## src/rtl/cpu_run_ctrl.sv

```systemverilog
// ---------------------------------------------------------------------------
// cpu_run_ctrl
//   Run controller for the 8-bit accumulator cpu. It streams a program from a
//   loader port into instruction memory, holds the cpu in reset for
//   RST_CYCLES cycles, releases it, and counts execution cycles until the cpu
//   reports halted. It then reports done.
//
// Optional feature (compile-time macro CPU_WDOG_EN):
//   When defined, a RUN that reaches MAX_CYCLES counted cycles without a halt
//   ends in DONE with timeout=1. When undefined, timeout is held at 0 and RUN
//   lasts until cpu_halted (cycle_count saturates at all-ones).
//
// Ports:
//   clk          in   1       system clock, rising edge
//   reset        in   1       synchronous active-high controller reset
//   load_valid   in   1       loader byte valid
//   load_data    in   DATA_W  loader byte (instruction)
//   load_last    in   1       final program byte, qualified by valid&ready
//   load_ready   out  1       loader byte accepted this cycle when valid
//   start        in   1       run the program currently in memory
//   cpu_halted   in   1       cpu halted flag
//   cpu_reset    out  1       drives the cpu reset pin
//   mem_we       out  1       instruction memory write enable
//   mem_addr     out  ADDR_W  instruction memory write address
//   mem_wdata    out  DATA_W  instruction memory write data
//   busy         out  1       high in LOAD, RESET_CPU, RUN
//   done         out  1       high in DONE
//   timeout      out  1       last run ended by the watchdog
//   cycle_count  out  CNT_W   RUN cycles of the last/current run
// ---------------------------------------------------------------------------
module cpu_run_ctrl #(
  parameter int ADDR_W     = 8,
  parameter int DATA_W     = 8,
  parameter int CNT_W      = 16,
  parameter int RST_CYCLES = 2,
  parameter int MAX_CYCLES = 1000
) (
  input  logic              clk,
  input  logic              reset,
  input  logic              load_valid,
  input  logic [DATA_W-1:0] load_data,
  input  logic              load_last,
  output logic              load_ready,
  input  logic              start,
  input  logic              cpu_halted,
  output logic              cpu_reset,
  output logic              mem_we,
  output logic [ADDR_W-1:0] mem_addr,
  output logic [DATA_W-1:0] mem_wdata,
  output logic              busy,
  output logic              done,
  output logic              timeout,
  output logic [CNT_W-1:0]  cycle_count
);

  typedef enum logic [2:0] {
    ST_IDLE      = 3'd0,
    ST_LOAD      = 3'd1,
    ST_RESET_CPU = 3'd2,
    ST_RUN       = 3'd3,
    ST_DONE      = 3'd4
  } state_t;

`ifdef CPU_WDOG_EN
  localparam logic WDOG_EN = 1'b1;
`else
  localparam logic WDOG_EN = 1'b0;
`endif

  localparam int                RC_W      = (RST_CYCLES > 1) ? $clog2(RST_CYCLES) : 1;
  localparam logic [RC_W-1:0]   RC_LAST   = RC_W'(RST_CYCLES - 1);
  localparam logic [CNT_W-1:0]  CNT_ONES  = {CNT_W{1'b1}};
  localparam logic [CNT_W-1:0]  CNT_LIMIT = CNT_W'(MAX_CYCLES);
  localparam logic [ADDR_W-1:0] ADDR_ZERO = {ADDR_W{1'b0}};
  localparam logic [ADDR_W-1:0] ADDR_ONE  = ADDR_W'(1);

  state_t              state_r, state_s;
  logic [ADDR_W-1:0]   ptr_r, ptr_s;
  logic [RC_W-1:0]     rst_cnt_r, rst_cnt_s;
  logic [CNT_W-1:0]    cycle_count_r, cycle_count_s;
  logic [CNT_W-1:0]    cnt_inc_s;
  logic                timeout_r, timeout_s;
  logic                mem_we_r, mem_we_s;
  logic [ADDR_W-1:0]   mem_addr_r, mem_addr_s;
  logic [DATA_W-1:0]   mem_wdata_r, mem_wdata_s;
  logic                load_ready_r, load_ready_s;
  logic                cpu_reset_r, cpu_reset_s;
  logic                busy_r, busy_s;
  logic                done_r, done_s;
  logic                accept_s;

  // Next-state, write path, counters and decoded outputs of the next state.
  always_comb begin
    state_s       = state_r;
    ptr_s         = ptr_r;
    rst_cnt_s     = rst_cnt_r;
    cycle_count_s = cycle_count_r;
    timeout_s     = timeout_r;
    mem_we_s      = 1'b0;
    mem_addr_s    = mem_addr_r;
    mem_wdata_s   = mem_wdata_r;
    accept_s      = load_valid & load_ready_r;
    cnt_inc_s     = (cycle_count_r == CNT_ONES) ? cycle_count_r : cycle_count_r + 1'b1;

    case (state_r)
      ST_IDLE, ST_DONE: begin
        // A loader byte wins over start; a new program always begins at address 0.
        if (accept_s) begin
          mem_we_s    = 1'b1;
          mem_addr_s  = ADDR_ZERO;
          mem_wdata_s = load_data;
          ptr_s       = ADDR_ONE;
          timeout_s   = 1'b0;
          state_s     = load_last ? ST_RESET_CPU : ST_LOAD;
        end else if (start) begin
          timeout_s = 1'b0;
          state_s   = ST_RESET_CPU;
        end else begin
          state_s = state_r;
        end
      end
      ST_LOAD: begin
        // Pointer wraps silently; start is ignored while loading.
        if (accept_s) begin
          mem_we_s    = 1'b1;
          mem_addr_s  = ptr_r;
          mem_wdata_s = load_data;
          ptr_s       = ptr_r + 1'b1;
          state_s     = load_last ? ST_RESET_CPU : ST_LOAD;
        end else begin
          state_s = ST_LOAD;
        end
      end
      ST_RESET_CPU: begin
        if (rst_cnt_r == RC_LAST) begin
          state_s = ST_RUN;
        end else begin
          rst_cnt_s = rst_cnt_r + 1'b1;
        end
      end
      ST_RUN: begin
        // The halting cycle itself is not counted.
        if (cpu_halted) begin
          state_s = ST_DONE;
        end else begin
          cycle_count_s = cnt_inc_s;
          if (WDOG_EN && (cnt_inc_s == CNT_LIMIT)) begin
            timeout_s = 1'b1;
            state_s   = ST_DONE;
          end else begin
            state_s = ST_RUN;
          end
        end
      end
      default: begin
        state_s = ST_IDLE;
      end
    endcase

    // Entering RESET_CPU restarts the hold counter and the cycle count.
    if ((state_s == ST_RESET_CPU) && (state_r != ST_RESET_CPU)) begin
      rst_cnt_s     = {RC_W{1'b0}};
      cycle_count_s = {CNT_W{1'b0}};
    end else begin
      rst_cnt_s     = rst_cnt_s;
      cycle_count_s = cycle_count_s;
    end

    load_ready_s = 1'b0;
    cpu_reset_s  = 1'b1;
    busy_s       = 1'b0;
    done_s       = 1'b0;
    case (state_s)
      ST_IDLE:      begin load_ready_s = 1'b1; cpu_reset_s = 1'b1; end
      ST_LOAD:      begin load_ready_s = 1'b1; cpu_reset_s = 1'b1; busy_s = 1'b1; end
      ST_RESET_CPU: begin cpu_reset_s  = 1'b1; busy_s = 1'b1; end
      ST_RUN:       begin cpu_reset_s  = 1'b0; busy_s = 1'b1; end
      ST_DONE:      begin load_ready_s = 1'b1; cpu_reset_s = 1'b0; done_s = 1'b1; end
      default:      begin load_ready_s = 1'b0; cpu_reset_s = 1'b1; end
    endcase
  end

  // State and output registers; reset drops any write still pending.
  always_ff @(posedge clk) begin
    if (reset) begin
      state_r       <= ST_IDLE;
      ptr_r         <= {ADDR_W{1'b0}};
      rst_cnt_r     <= {RC_W{1'b0}};
      cycle_count_r <= {CNT_W{1'b0}};
      timeout_r     <= 1'b0;
      mem_we_r      <= 1'b0;
      mem_addr_r    <= {ADDR_W{1'b0}};
      mem_wdata_r   <= {DATA_W{1'b0}};
      load_ready_r  <= 1'b1;
      cpu_reset_r   <= 1'b1;
      busy_r        <= 1'b0;
      done_r        <= 1'b0;
    end else begin
      state_r       <= state_s;
      ptr_r         <= ptr_s;
      rst_cnt_r     <= rst_cnt_s;
      cycle_count_r <= cycle_count_s;
      timeout_r     <= timeout_s;
      mem_we_r      <= mem_we_s;
      mem_addr_r    <= mem_addr_s;
      mem_wdata_r   <= mem_wdata_s;
      load_ready_r  <= load_ready_s;
      cpu_reset_r   <= cpu_reset_s;
      busy_r        <= busy_s;
      done_r        <= done_s;
    end
  end

  assign load_ready  = load_ready_r;
  assign cpu_reset   = cpu_reset_r;
  assign mem_we      = mem_we_r;
  assign mem_addr    = mem_addr_r;
  assign mem_wdata   = mem_wdata_r;
  assign busy        = busy_r;
  assign done        = done_r;
  assign timeout     = timeout_r;
  assign cycle_count = cycle_count_r;

endmodule

```

## config.mk

```make
export PLATFORM = ihp-sg13g2
export DESIGN_NAME = cpu_run_ctrl
export DESIGN_NICKNAME = d
export VERILOG_FILES = /design/src/rtl/cpu_run_ctrl.sv
export SDC_FILE = /design/constraint.sdc
export NUM_CORES = 1
export LEC_CHECK = 0
export BUFFER_PORTS_ARGS = -buffer_cell sg13g2_buf_4
export CORE_UTILIZATION = 50
export DETAILED_ROUTE_END_ITERATION = 7
export PLACE_DENSITY_LB_ADDON = 0.1
export RECOVER_POWER = 100
export SLEW_MARGIN = 5
export SYNTH_ARGS = -nofsm -noshare
export SYNTH_HDL_FRONTEND = slang
export SYNTH_SLANG_ARGS = --single-unit
```

## constraint.sdc

```tcl
create_clock -name clk -period 1 [get_ports clk]
set_input_delay 0.05 -clock clk [delete_from_list [all_inputs] [get_ports clk]]
set_output_delay 0.05 -clock clk [all_outputs]
set_load 0.02 [all_outputs]
```

== Word-level counts from Yosys, hierarchy flattened ==
Index checks and enable logic that the tools add are counted.
Storage, ports and cells
  word-level logic and storage cells: 68
  bits in registers: 50
  input port bits: 14
  output and inout port bits: 38
Cells by class
  eq/ne operators: 12
  bitwise operators: 4
  add/sub/neg operators: 3
  multiplexer cells: 21
  reductions and logical operators: 16
Operators with widths (count)
  $mux 8: 4
  $pmux 8 s2: 2
  $add 16x1->16 const B: 1
  $eq 16x16->1 const B: 1
  $eq 3x2->1 const B: 4
  $mux 3: 4
  $pmux 3 s4: 1
  $reduce_or 3->1: 3
  $add 8x1->8 const B: 1
  $mux 1: 8
  $reduce_or 2->1: 4
  $eq 3x1->1 const B: 2
  $eq 3x3->1 const B: 2
  $logic_not 3->1: 2
  $reduce_and 3->1: 2
  $mux 2: 2
  $ne 2x2->1 const B: 2
  $reduce_and 2->1: 2
  $reduce_bool 2->1: 2
  $ne 3x2->1 const B: 1
  $not 1->1: 3
  $add 1x1->1 const B: 1
  $and 1x1->1: 1
  $logic_and 1x1->1: 1

== Logic depth before layout (Yosys ltp) ==
Gate-level depths: netlist (run 1).
  depth in word-level cells: 6
  depth in mapped cells: 7
  depth with buffers taken out: 4

== Worst setup path after synthesis (run 1) ==
OpenSTA, ideal clock, no wires.
  path type: reg2reg
  start: register cycle_count_r[3], in the netlist cycle_count[3]
  end: register cycle_count_r[10], in the netlist cycle_count[10]
  setup time: 0.121 ns
  slack: -0.116 ns
  period minus slack after synthesis: 1.116 ns
  data required time: 0.879 ns
  buffers on the path: 0
  arrival: 0.996 ns
  cell stages (with the launch flop): 5
  cells stage by stage: dfrbpq_1 -> nand4_1 -> nor4_2 -> and4_1 -> nor3_1
Between the ends
  word-level cells in the longest chain between the ends: 3
  elaborated cells between the ends (all ways): 4
  those cells by class: add/sub: 1; eq/ne: 1; bitwise: 1; reduce/logical: 1
RTL lines
  from (decl): RTL line 80  | logic [CNT_W-1:0] cycle_count_r, cycle_count_s;
  from (signal assigned): RTL line 189  | cycle_count_r <= {CNT_W{1'b0}};
  from (signal assigned): RTL line 202  | cycle_count_r <= cycle_count_s;
  branches (longest 3 deep; another with $add 16x1->16)
Parallel ways; which one is timed is not known.
A chain may end at the register's enable or synchronous reset.

==> flow_summary.toml, run 1 <==
[sta]
tightest_slew_ps = 218
fmax_mhz = 910
hold_viol_final = 0
holdWs_ps = 52.5
finalClockSkew_ps = 3.93
relSlewSlack_pct = 91.3
grt_setup_unrepaired = "yes"
drv_fanout = 0
timing.final.crit_share_pct = 110
period_minus_slack_ps = 1100
setup_viol = 43
report.final.slew_viol_count = 0
setup_slack_ps = -98.7

[worst_setup_path]
start_kind = "register"
worst-path-max-fanout = 8
critPathCapture = "mem_wdata[6]$_SDFFE_PP0P_"
path_class = "register to register"
startpoint = "done$_SDFF_PP0_"
r2r_slack_ps = -100
end_kind = "register"
cp.arrival_ps = 1210
r2r_cells = 7
r2r_start = "done$_SDFF_PP0_"
r2r_end = "mem_wdata[6]$_SDFFE_PP0P_"
crit_required_ps = 1110

[placement]
place_area_mm2 = 0.00585
port_buffers = 50
gp_congestion = 0.490
dp_hpwl_mm = 6.61

[die]
rows = 24
fp.dieW_um = 128
core_mm2 = 0.00840
die_h_um = 128
pin_count = 52
n_tap_cell = 0
dieArea_mm2 = 0.0164
start_util_pct = 51.6

[cts]
cts_tree = "built"
cts_buffers = 9
clk_latency_ps = 230
clockBufferDepth = 2
clk_pin_slew_worst_paths_ps = 50
cts_sinks = 48
cts_root_buf = "buf_4"
htree_num_levels = 3

[pwr]
p_per_area_mw_per_mm2 = 644
p_total_mw = 4.14
leakagePower_nw = 166
vdd_drop_max_uv = 6510

[logic_synthesis]
synth_top_area_cell = "dfrbpq_1"
netlist_instances = 260
yosys-top-cells-count = "dfrbpq_1 (48), a21oi_1 (23), nor2_1 (23), nand2_1 (22), nor3_1 (21)"
synth_top_area_share_pct = 54.3
ys.flop_type = "dfrbpq_1"
synth_area_mm2 = 0.00433
yosysWarnings = 1
ys_types = 30
ys_ff_latch = 48
syn_avg_cell_area_um2 = 16.7
seq_area_frac_synth_pct = 54.3
synthTopCellsByArea = "dfrbpq_1 (54%), a21oi_1 (4.8%), nor3_1 (4.4%), nor2_1 (3.9%), nand2_1 (3.7%)"
yosysMostFrequentCell = "dfrbpq_1"

[cells_and_area]
design_area_mm2 = 0.00644
nets = 457
area_growth_pct = 48.5
final_util_pct = 76.6
insertedDiodeCount = 0
drive_above_1_share_pct = 22.5
fillers = 372

[route]
metal4WireLength_um = 297
wl_per_cell_um = 20.5
routed_wl_mm = 9.21
drt_iter0_markers = 179
vias = 2385
routed-wl-metal3_mm = 3.37
drtPass1Iterations = 4
drc = 0
avgViaCountPerCell = 5.32
ant_nets = 0
wl_metal2_mm = 5.54

[global_route]
grt_pass1_vias = 2294
antenna_found_initial = 0
grt_pass1_wl_mm = 13.8
grt_max_degree = 9
overflow = 0
grt_use_total_pct = 7.48

[flow_run]
drv_cap = 0

[hold_path]
hold_start = "reset"
hold_class = "input port to register"

[run_status]
violations = "setup timing"
status = "finished with violations"
==> worst min-delay path by stage <==
stage                     slack [ps]                         to  cells after the start
after floorplan                  160  mem_wdata[0]$_SDFFE_PP0P_                      2
after global placement           220  mem_wdata[4]$_SDFFE_PP0P_                      3
after detailed placement         220  mem_wdata[6]$_SDFFE_PP0P_                      3
after CTS                         50      ptr_r[6]$_SDFFE_PP0P_                      3
after global routing              40      ptr_r[6]$_SDFFE_PP0P_                      3
final                             50      ptr_r[6]$_SDFFE_PP0P_                      3
==> cells by family (layout without fill, tap and decap cells) <==
group           count (synthesis)  count (layout)  share of synthesized area (%)
buf+inv                        28             169                           4.77
mux                             2               2                          0.837
flops                          48              48                           54.3
other cells                     2              49                          0.335
simple gates                  129             129                           27.9
compound gates                 51              51                           11.9
==> metal layers <==
metal | track usage [%] | vias up | share of wire [%]
Metal2 | 21.6 | 1050 | 60
Metal1 | - | 1281 | -
Metal5 | 0 | - | 0
Metal3 | 9.73 | 54 | 37
Metal4 | 0.117 | 0 | 3.2
==> where the power goes <==
part | internal (mW) | total [mW] | switching, mW
Clock | 0.410 | 0.855 | 0.445
Sequential | 2.67 | 2.70 | 0.0257
Combinational | 0.295 | 0.591 | 0.296
Total | 3.38 | 4.14 | 0.767
==> sequential cells by signal (all words and copies together) (netlist names) <==
register / count
busy: 1
cpu_reset: 1
cycle_count: 16
done: 1
load_ready: 1
mem_addr: 8
mem_wdata: 8
mem_we: 1
ptr_r: 8
rst_cnt_r: 1
state_r: 2
==> critical path, stage by stage (launching register included) <==
cell,delay (ps)
dfrbpq_2,190
buf_1,180
and2_1,140
or2_2,160
buf_8,110
buf_16,70
nand2_2,60
a21oi_2,60
==> cell usage in the layout, fill, tap and decap left out, types with 4 or more instances in the layout <==
cell / Yosys / layout
inv_1: 12 / 12
a221oi_1: 4 / 4
dfrbpq_1: 48 / 37
nor3_2: 1 / 6
tiehi: 1 / 48
nor2_1: 23 / 19
nand4_1: 8 / 8
a21oi_2: 0 / 9
nand3b_1: 5 / 5
buf_4: 0 / 28
a22oi_1: 10 / 10
nand2_2: 0 / 7
nor2_2: 0 / 4
a21oi_1: 23 / 14
nand3_1: 7 / 7
dlygate4sd3_1: 0 / 8
buf_8: 1 / 15
and2_1: 11 / 11
and4_1: 4 / 4
nand2_1: 22 / 15
o21ai_1: 10 / 10
and3_1: 5 / 5
buf_1: 10 / 95
buf_2: 5 / 10
nor2b_2: 0 / 4
dfrbpq_2: 0 / 11
nor3_1: 21 / 16
==> final cells by class <==
class                      count  area [µm²]  area share, %
timing repair buffer         141        1530           23.9
inverter                      12        65.3           1.01
multi-input combinational    182        1930           29.9
tie                           49         356           5.53
clock buffer                  16         181           2.82
sequential                    48        2370           36.8
==> metrics by stage <==
stage	TNS, ps	cells	setup slack (ps)
detailed placement	-1520	410	-91.4
floorplan	-368	307	-72.5
global route	-4590	448	-158
global placement	-1090	410	-76.5
finish	-2200	448	-98.7
CTS	-122	441	-21.2
==> what timing repair did <==
action                                  4_1_cts  5_1_grt
cloned                                        0        0
hold endpoints to repair                      8        0
setup buffers                                 7        8
endpoints found under the setup margin       39       43
hold buffers                                  8        0
pin swaps                                     6       40
gates resized for setup                       9       54
Note: power is estimated with default switching activity, not from simulation.
==> inputs of run 2 (changes only) <==
BUFFER_PORTS_ARGS = not set   (was -buffer_cell sg13g2_buf_4)
CORE_UTILIZATION = 55   (was 50)
DONT_BUFFER_PORTS = 1   (was not set)
==> flow_summary.toml, run 2 (synthesis gave the netlist of run 1 again) <==
[cells_and_area]
final_common_cell = "buf_1"
insertedDiodeCount = 0
design_area_mm2 = 0.00603
drive_above_1_share_pct = 21.7
fillers = 321
fin_cells = 396
final_cell_mix = "buf_1 (58), tiehi (48), dfrbpq_1 (39), nor2_1 (18), buf_8 (16)"
area_growth_pct = 39.2
largest_register_ffs = 16
final_util_pct = 78.6
nets = 405

[placement]
dp_hpwl_mm = 6.02
port_buffers = 0
place_area_mm2 = 0.00505
dp.cells = 347
gp_congestion = 0.514
place_ws_ps = -52.4

[cts]
cts_root_buf = "buf_4"
cts_tree = "built"
cts_sinks = 48
cts_buffers = 9
clk_pin_slew_worst_paths_ps = 50
clockBufferDepth = 2
htree_num_levels = 3
clk_latency_ps = 220

[global_route]
grt_pass1_wl_mm = 13.1
overflow = 0
grt_use_total_pct = 7.38
antenna_found_initial = 0
grt_pass1_vias = 2123
grt_max_degree = 28

[worst_setup_path]
cp.arrival_ps = 1150
end_kind = "register"
start_kind = "register"
worst-path-buf-inv = 3
critPathCapture = "mem_wdata[6]$_SDFFE_PP0P_"
r2r_cells = 7
cp.depth = 7
r2r_end = "mem_wdata[6]$_SDFFE_PP0P_"
cpPeakStageDelay_ps = 190
r2r_slack_ps = -60
path_cells = "buf_4 > and2_1 > or2_1 > buf_2 > buf_8 > nand2_2 > a21oi_2"
crit_required_ps = 1090
r2r_start = "done$_SDFF_PP0_"
worst-path-max-fanout = 8
slowest_stage = "dfrbpq_2"
startpoint = "done$_SDFF_PP0_"
path_class = "register to register"
crit_family = "simple AND/OR/NAND/NOR gates"

[route]
drt_iter0_markers = 127
drtPass1Iterations = 4
vias = 2171
wl_per_cell_um = 22.4
routed_wl_mm = 8.89
drc = 0
avgViaCountPerCell = 5.48
ant_nets = 0

[sta]
setup_slack_ps = -55.5
drv_fanout = 0
report.final.slew_viol_count = 0
fmax_mhz = 947
relSlewSlack_pct = 91.4
hold_viol_final = 0
grt_setup_unrepaired = "yes"
setup_viol = 21
timing.final.crit_share_pct = 106
finalClockSkew_ps = 6.14
period_minus_slack_ps = 1060
tightest_slew_ps = 216

[die]
n_tap_cell = 0
dieArea_mm2 = 0.0153
core_mm2 = 0.00768
fp.dieW_um = 124
die_h_um = 124
rows = 23
pin_count = 52
start_util_pct = 56.5

[run_status]
status = "finished with violations"
violations = "setup timing"

[hold_path]
hold_class = "input port to register"

[pwr]
leakagePower_nw = 142
vdd_drop_max_uv = 8280
p_per_area_mw_per_mm2 = 676

[flow_run]
drv_cap = 0
-- run 2: cell count changes in the layout (fill, tap and decap cells not counted), moves of 3 or more --
cell / before / now
dlygate4sd3_1: 8 / 11
buf_1: 95 / 58
buf_2: 10 / 4
nor3_1: 16 / 12
buf_4: 28 / 15
nor3_2: 6 / 10
-- run 2: cell type report --
class                           count  area, µm²  share of cell area, %
Sequential cell                    48       2370                   39.2
Multi-Input combinational cell    182       1970                   32.6
Timing Repair Buffer               89       1100                   18.2
Tie cell                           49        356                   5.89
Clock buffer                       16        181                   3.01
Inverter                           12       65.3                   1.08
-- run 2: metal layers --
layer	vias up	wire length, µm	global-route usage (%)
Metal1	1181	-	-
Metal2	946	4970	19.1
Metal3	44	3710	11.4
Metal4	0	199	0
Metal5	-	0	0
-- run 2: worst register-to-register path: cells and delay by family, from the launching register on --
family / cells / stage delay (ps)
buf+inv: 3 / 330
flops: 1 / 190
compound gates: 1 / 70
simple gates: 3 / 330
-- run 2: where the power goes --
part	switching, mW	internal [mW]
registers	0.0530	2.67
logic	0.258	0.269
clock network	0.413	0.410
total	0.724	3.35
-- run 2: per-stage QoR --
step	TNS (ps)	total power [mW]	hold WS [ps]
finish	-614	4.08	10.8
global route	-2820	4.22	11.6
CTS	-53.4	3.97	3.80
detailed placement	-576	3.08	122
global placement	-400	3.07	124
floorplan	-368	2.99	156
-- run 2: what timing repair did --
item,in CTS,in global routing
gates cloned,0,0
hold endpoints to repair,29,0
setup buffers,5,13
hold buffers,11,0
pin swaps,3,42
setup endpoints to repair,34,39
gates resized for setup,15,55
-- run 2: worst min-delay path by stage --
stage | start | to | slack, ps | cells past startpoint
6_report | start | done$_SDFF_PP0_ | 10 | 3
5_1_grt | start | done$_SDFF_PP0_ | 10 | 3
4_1_cts | start | done$_SDFF_PP0_ | 4 | 3
3_5_place_dp | reset | mem_addr[1]$_SDFFE_PP0P_ | 120 | 1
3_3_place_gp | reset | mem_addr[7]$_SDFFE_PP0P_ | 120 | 1
2_1_floorplan | load_data[0] | mem_wdata[0]$_SDFFE_PP0P_ | 160 | 2
==> inputs of run 3 (changes only) <==
SKIP_LAST_GASP = 1   (was not set)
==> flow_summary.toml, run 3 (synthesis gave the netlist of run 1 again) <==
[hold_path]
hold_class = "input port to register"

[cells_and_area]
largest_register_ffs = 16
drive_above_1_share_pct = 20.5
final_util_pct = 78.1
fillers = 327
area_growth_pct = 38.3
design_area_mm2 = 0.00599
fin_cells = 396
nets = 405
final_cell_mix = "buf_1 (58), tiehi (48), dfrbpq_1 (39), nor2_1 (19), nand2_1 (17)"
final_common_cell = "buf_1"
insertedDiodeCount = 0

[global_route]
grt_pass1_vias = 2123
grt_use_total_pct = 7.38
overflow = 0
grt_max_degree = 28
grt_pass1_wl_mm = 13.1
antenna_found_initial = 0

[sta]
hold_viol_final = 0
period_minus_slack_ps = 1040
tightest_slew_ps = 196
timing.final.crit_share_pct = 104
fmax_mhz = 961
grt_setup_unrepaired = "yes"
holdWs_ps = 10.9
report.final.slew_viol_count = 0
drv_fanout = 0
relSlewSlack_pct = 92.2
setup_viol = 17
fin_setup_tns_ps = -280
finalClockSkew_ps = 5.99
setup_slack_ps = -41.1

[pwr]
p_total_mw = 4.06
p_per_area_mw_per_mm2 = 678
clock_power_share_pct = 20.3
seq_power_share_pct = 67.1
leakagePower_nw = 143
p_int_mw = 3.34
p_switching_uw = 718
p_sw_share_pct = 17.7
vdd_drop_max_uv = 8260
power_frac_comb_pct = 12.6

[die]
core_mm2 = 0.00768
fp.dieW_um = 124
start_util_pct = 56.5
rows = 23
pin_count = 52
dieArea_mm2 = 0.0153
die_h_um = 124
n_tap_cell = 0

[cts]
cts_root_buf = "buf_4"
cts_sinks = 48
htree_num_levels = 3
clk_pin_slew_worst_paths_ps = 50
clk_latency_ps = 220
cts_tree = "built"
cts_buffers = 9
clockBufferDepth = 2

[route]
routed_wl_mm = 8.78
metal4WireLength_um = 247
vias = 2174
avgViaCountPerCell = 5.49
ant_nets = 0
drt_iter0_markers = 143
wl_per_cell_um = 22.2
wl_metal2_mm = 4.82
drc = 0
drtPass1Iterations = 6
routed-wl-metal3_mm = 3.71

[worst_setup_path]
cp.arrival_ps = 1150
crit_required_ps = 1110
start_kind = "register"
worst-path-max-fanout = 8
path_class = "register to register"
end_kind = "register"

[placement]
place_ws_ps = -52.4
place_area_mm2 = 0.00505
port_buffers = 0
dp_hpwl_mm = 6.02
gp_congestion = 0.514
dp.cells = 347

[flow_run]
drv_cap = 0

[run_status]
violations = "setup timing"
status = "finished with violations"
## run 3: cell types whose count changed in the layout (fill, tap and decap cells not counted), moves of 2 or more
cell     delta
nand2_1     +2
a21oi_1     +3
nand2_2     -2
a21oi_2     -3
## run 3: area by class of cell
type / instances / area, µm² / area share [%]
inverters: 12 / 65.3 / 1.09
repair buffers: 89 / 1080 / 18.0
clock buffers: 16 / 181 / 3.03
tie cells: 49 / 356 / 5.93
multi-input cells: 182 / 1940 / 32.4
flip-flops and latches: 48 / 2370 / 39.5
## run 3: repair_timing
action                                 CTS  global route
endpoints found under the hold margin   29             0
pin swaps                                3            35
setup endpoints to repair               34            39
gates resized for setup                 15            48
hold buffers                            11             0
setup buffers                            5            13
## run 3: path summary, 6_finish.rpt
kind                                                  start                            to  slack, ps  depth (start not counted)
worst min register to register       rst_cnt_r$_SDFFE_PP0P_        rst_cnt_r$_SDFFE_PP0P_        310                          2
worst max register to register  cycle_count[0]$_SDFFE_PP0P_  cycle_count[10]$_SDFFE_PP0P_        -40                          6
worst min-delay path                                  start               done$_SDFF_PP0_         10                          3
worst max-delay path            cycle_count[0]$_SDFFE_PP0P_  cycle_count[10]$_SDFFE_PP0P_        -40                          6
## run 3: routing by layer
layer	vias to the layer above	part of all wire (%)	global-route usage (%)
Metal3	46	42	11.4
Metal4	0	2.8	0
Metal2	947	55	19.1
Metal5	-	0	0
Metal1	1181	-	-
## run 3: critical path: stages (launching register included)
cell	delay (ps)
dfrbpq_2	190
nand4_1	140
buf_4	120
nor4_2	120
buf_4	150
and4_1	160
nor3_2	50
## run 3: power groups by stage
stage	Clock (mW)	Sequential [mW]	Combinational, mW
after floorplan	0	2.76	0.236
after global placement	0	2.76	0.313
after detailed placement	0	2.76	0.320
after CTS	0.853	2.73	0.395
after global routing	0.921	2.73	0.554
final	0.825	2.73	0.512
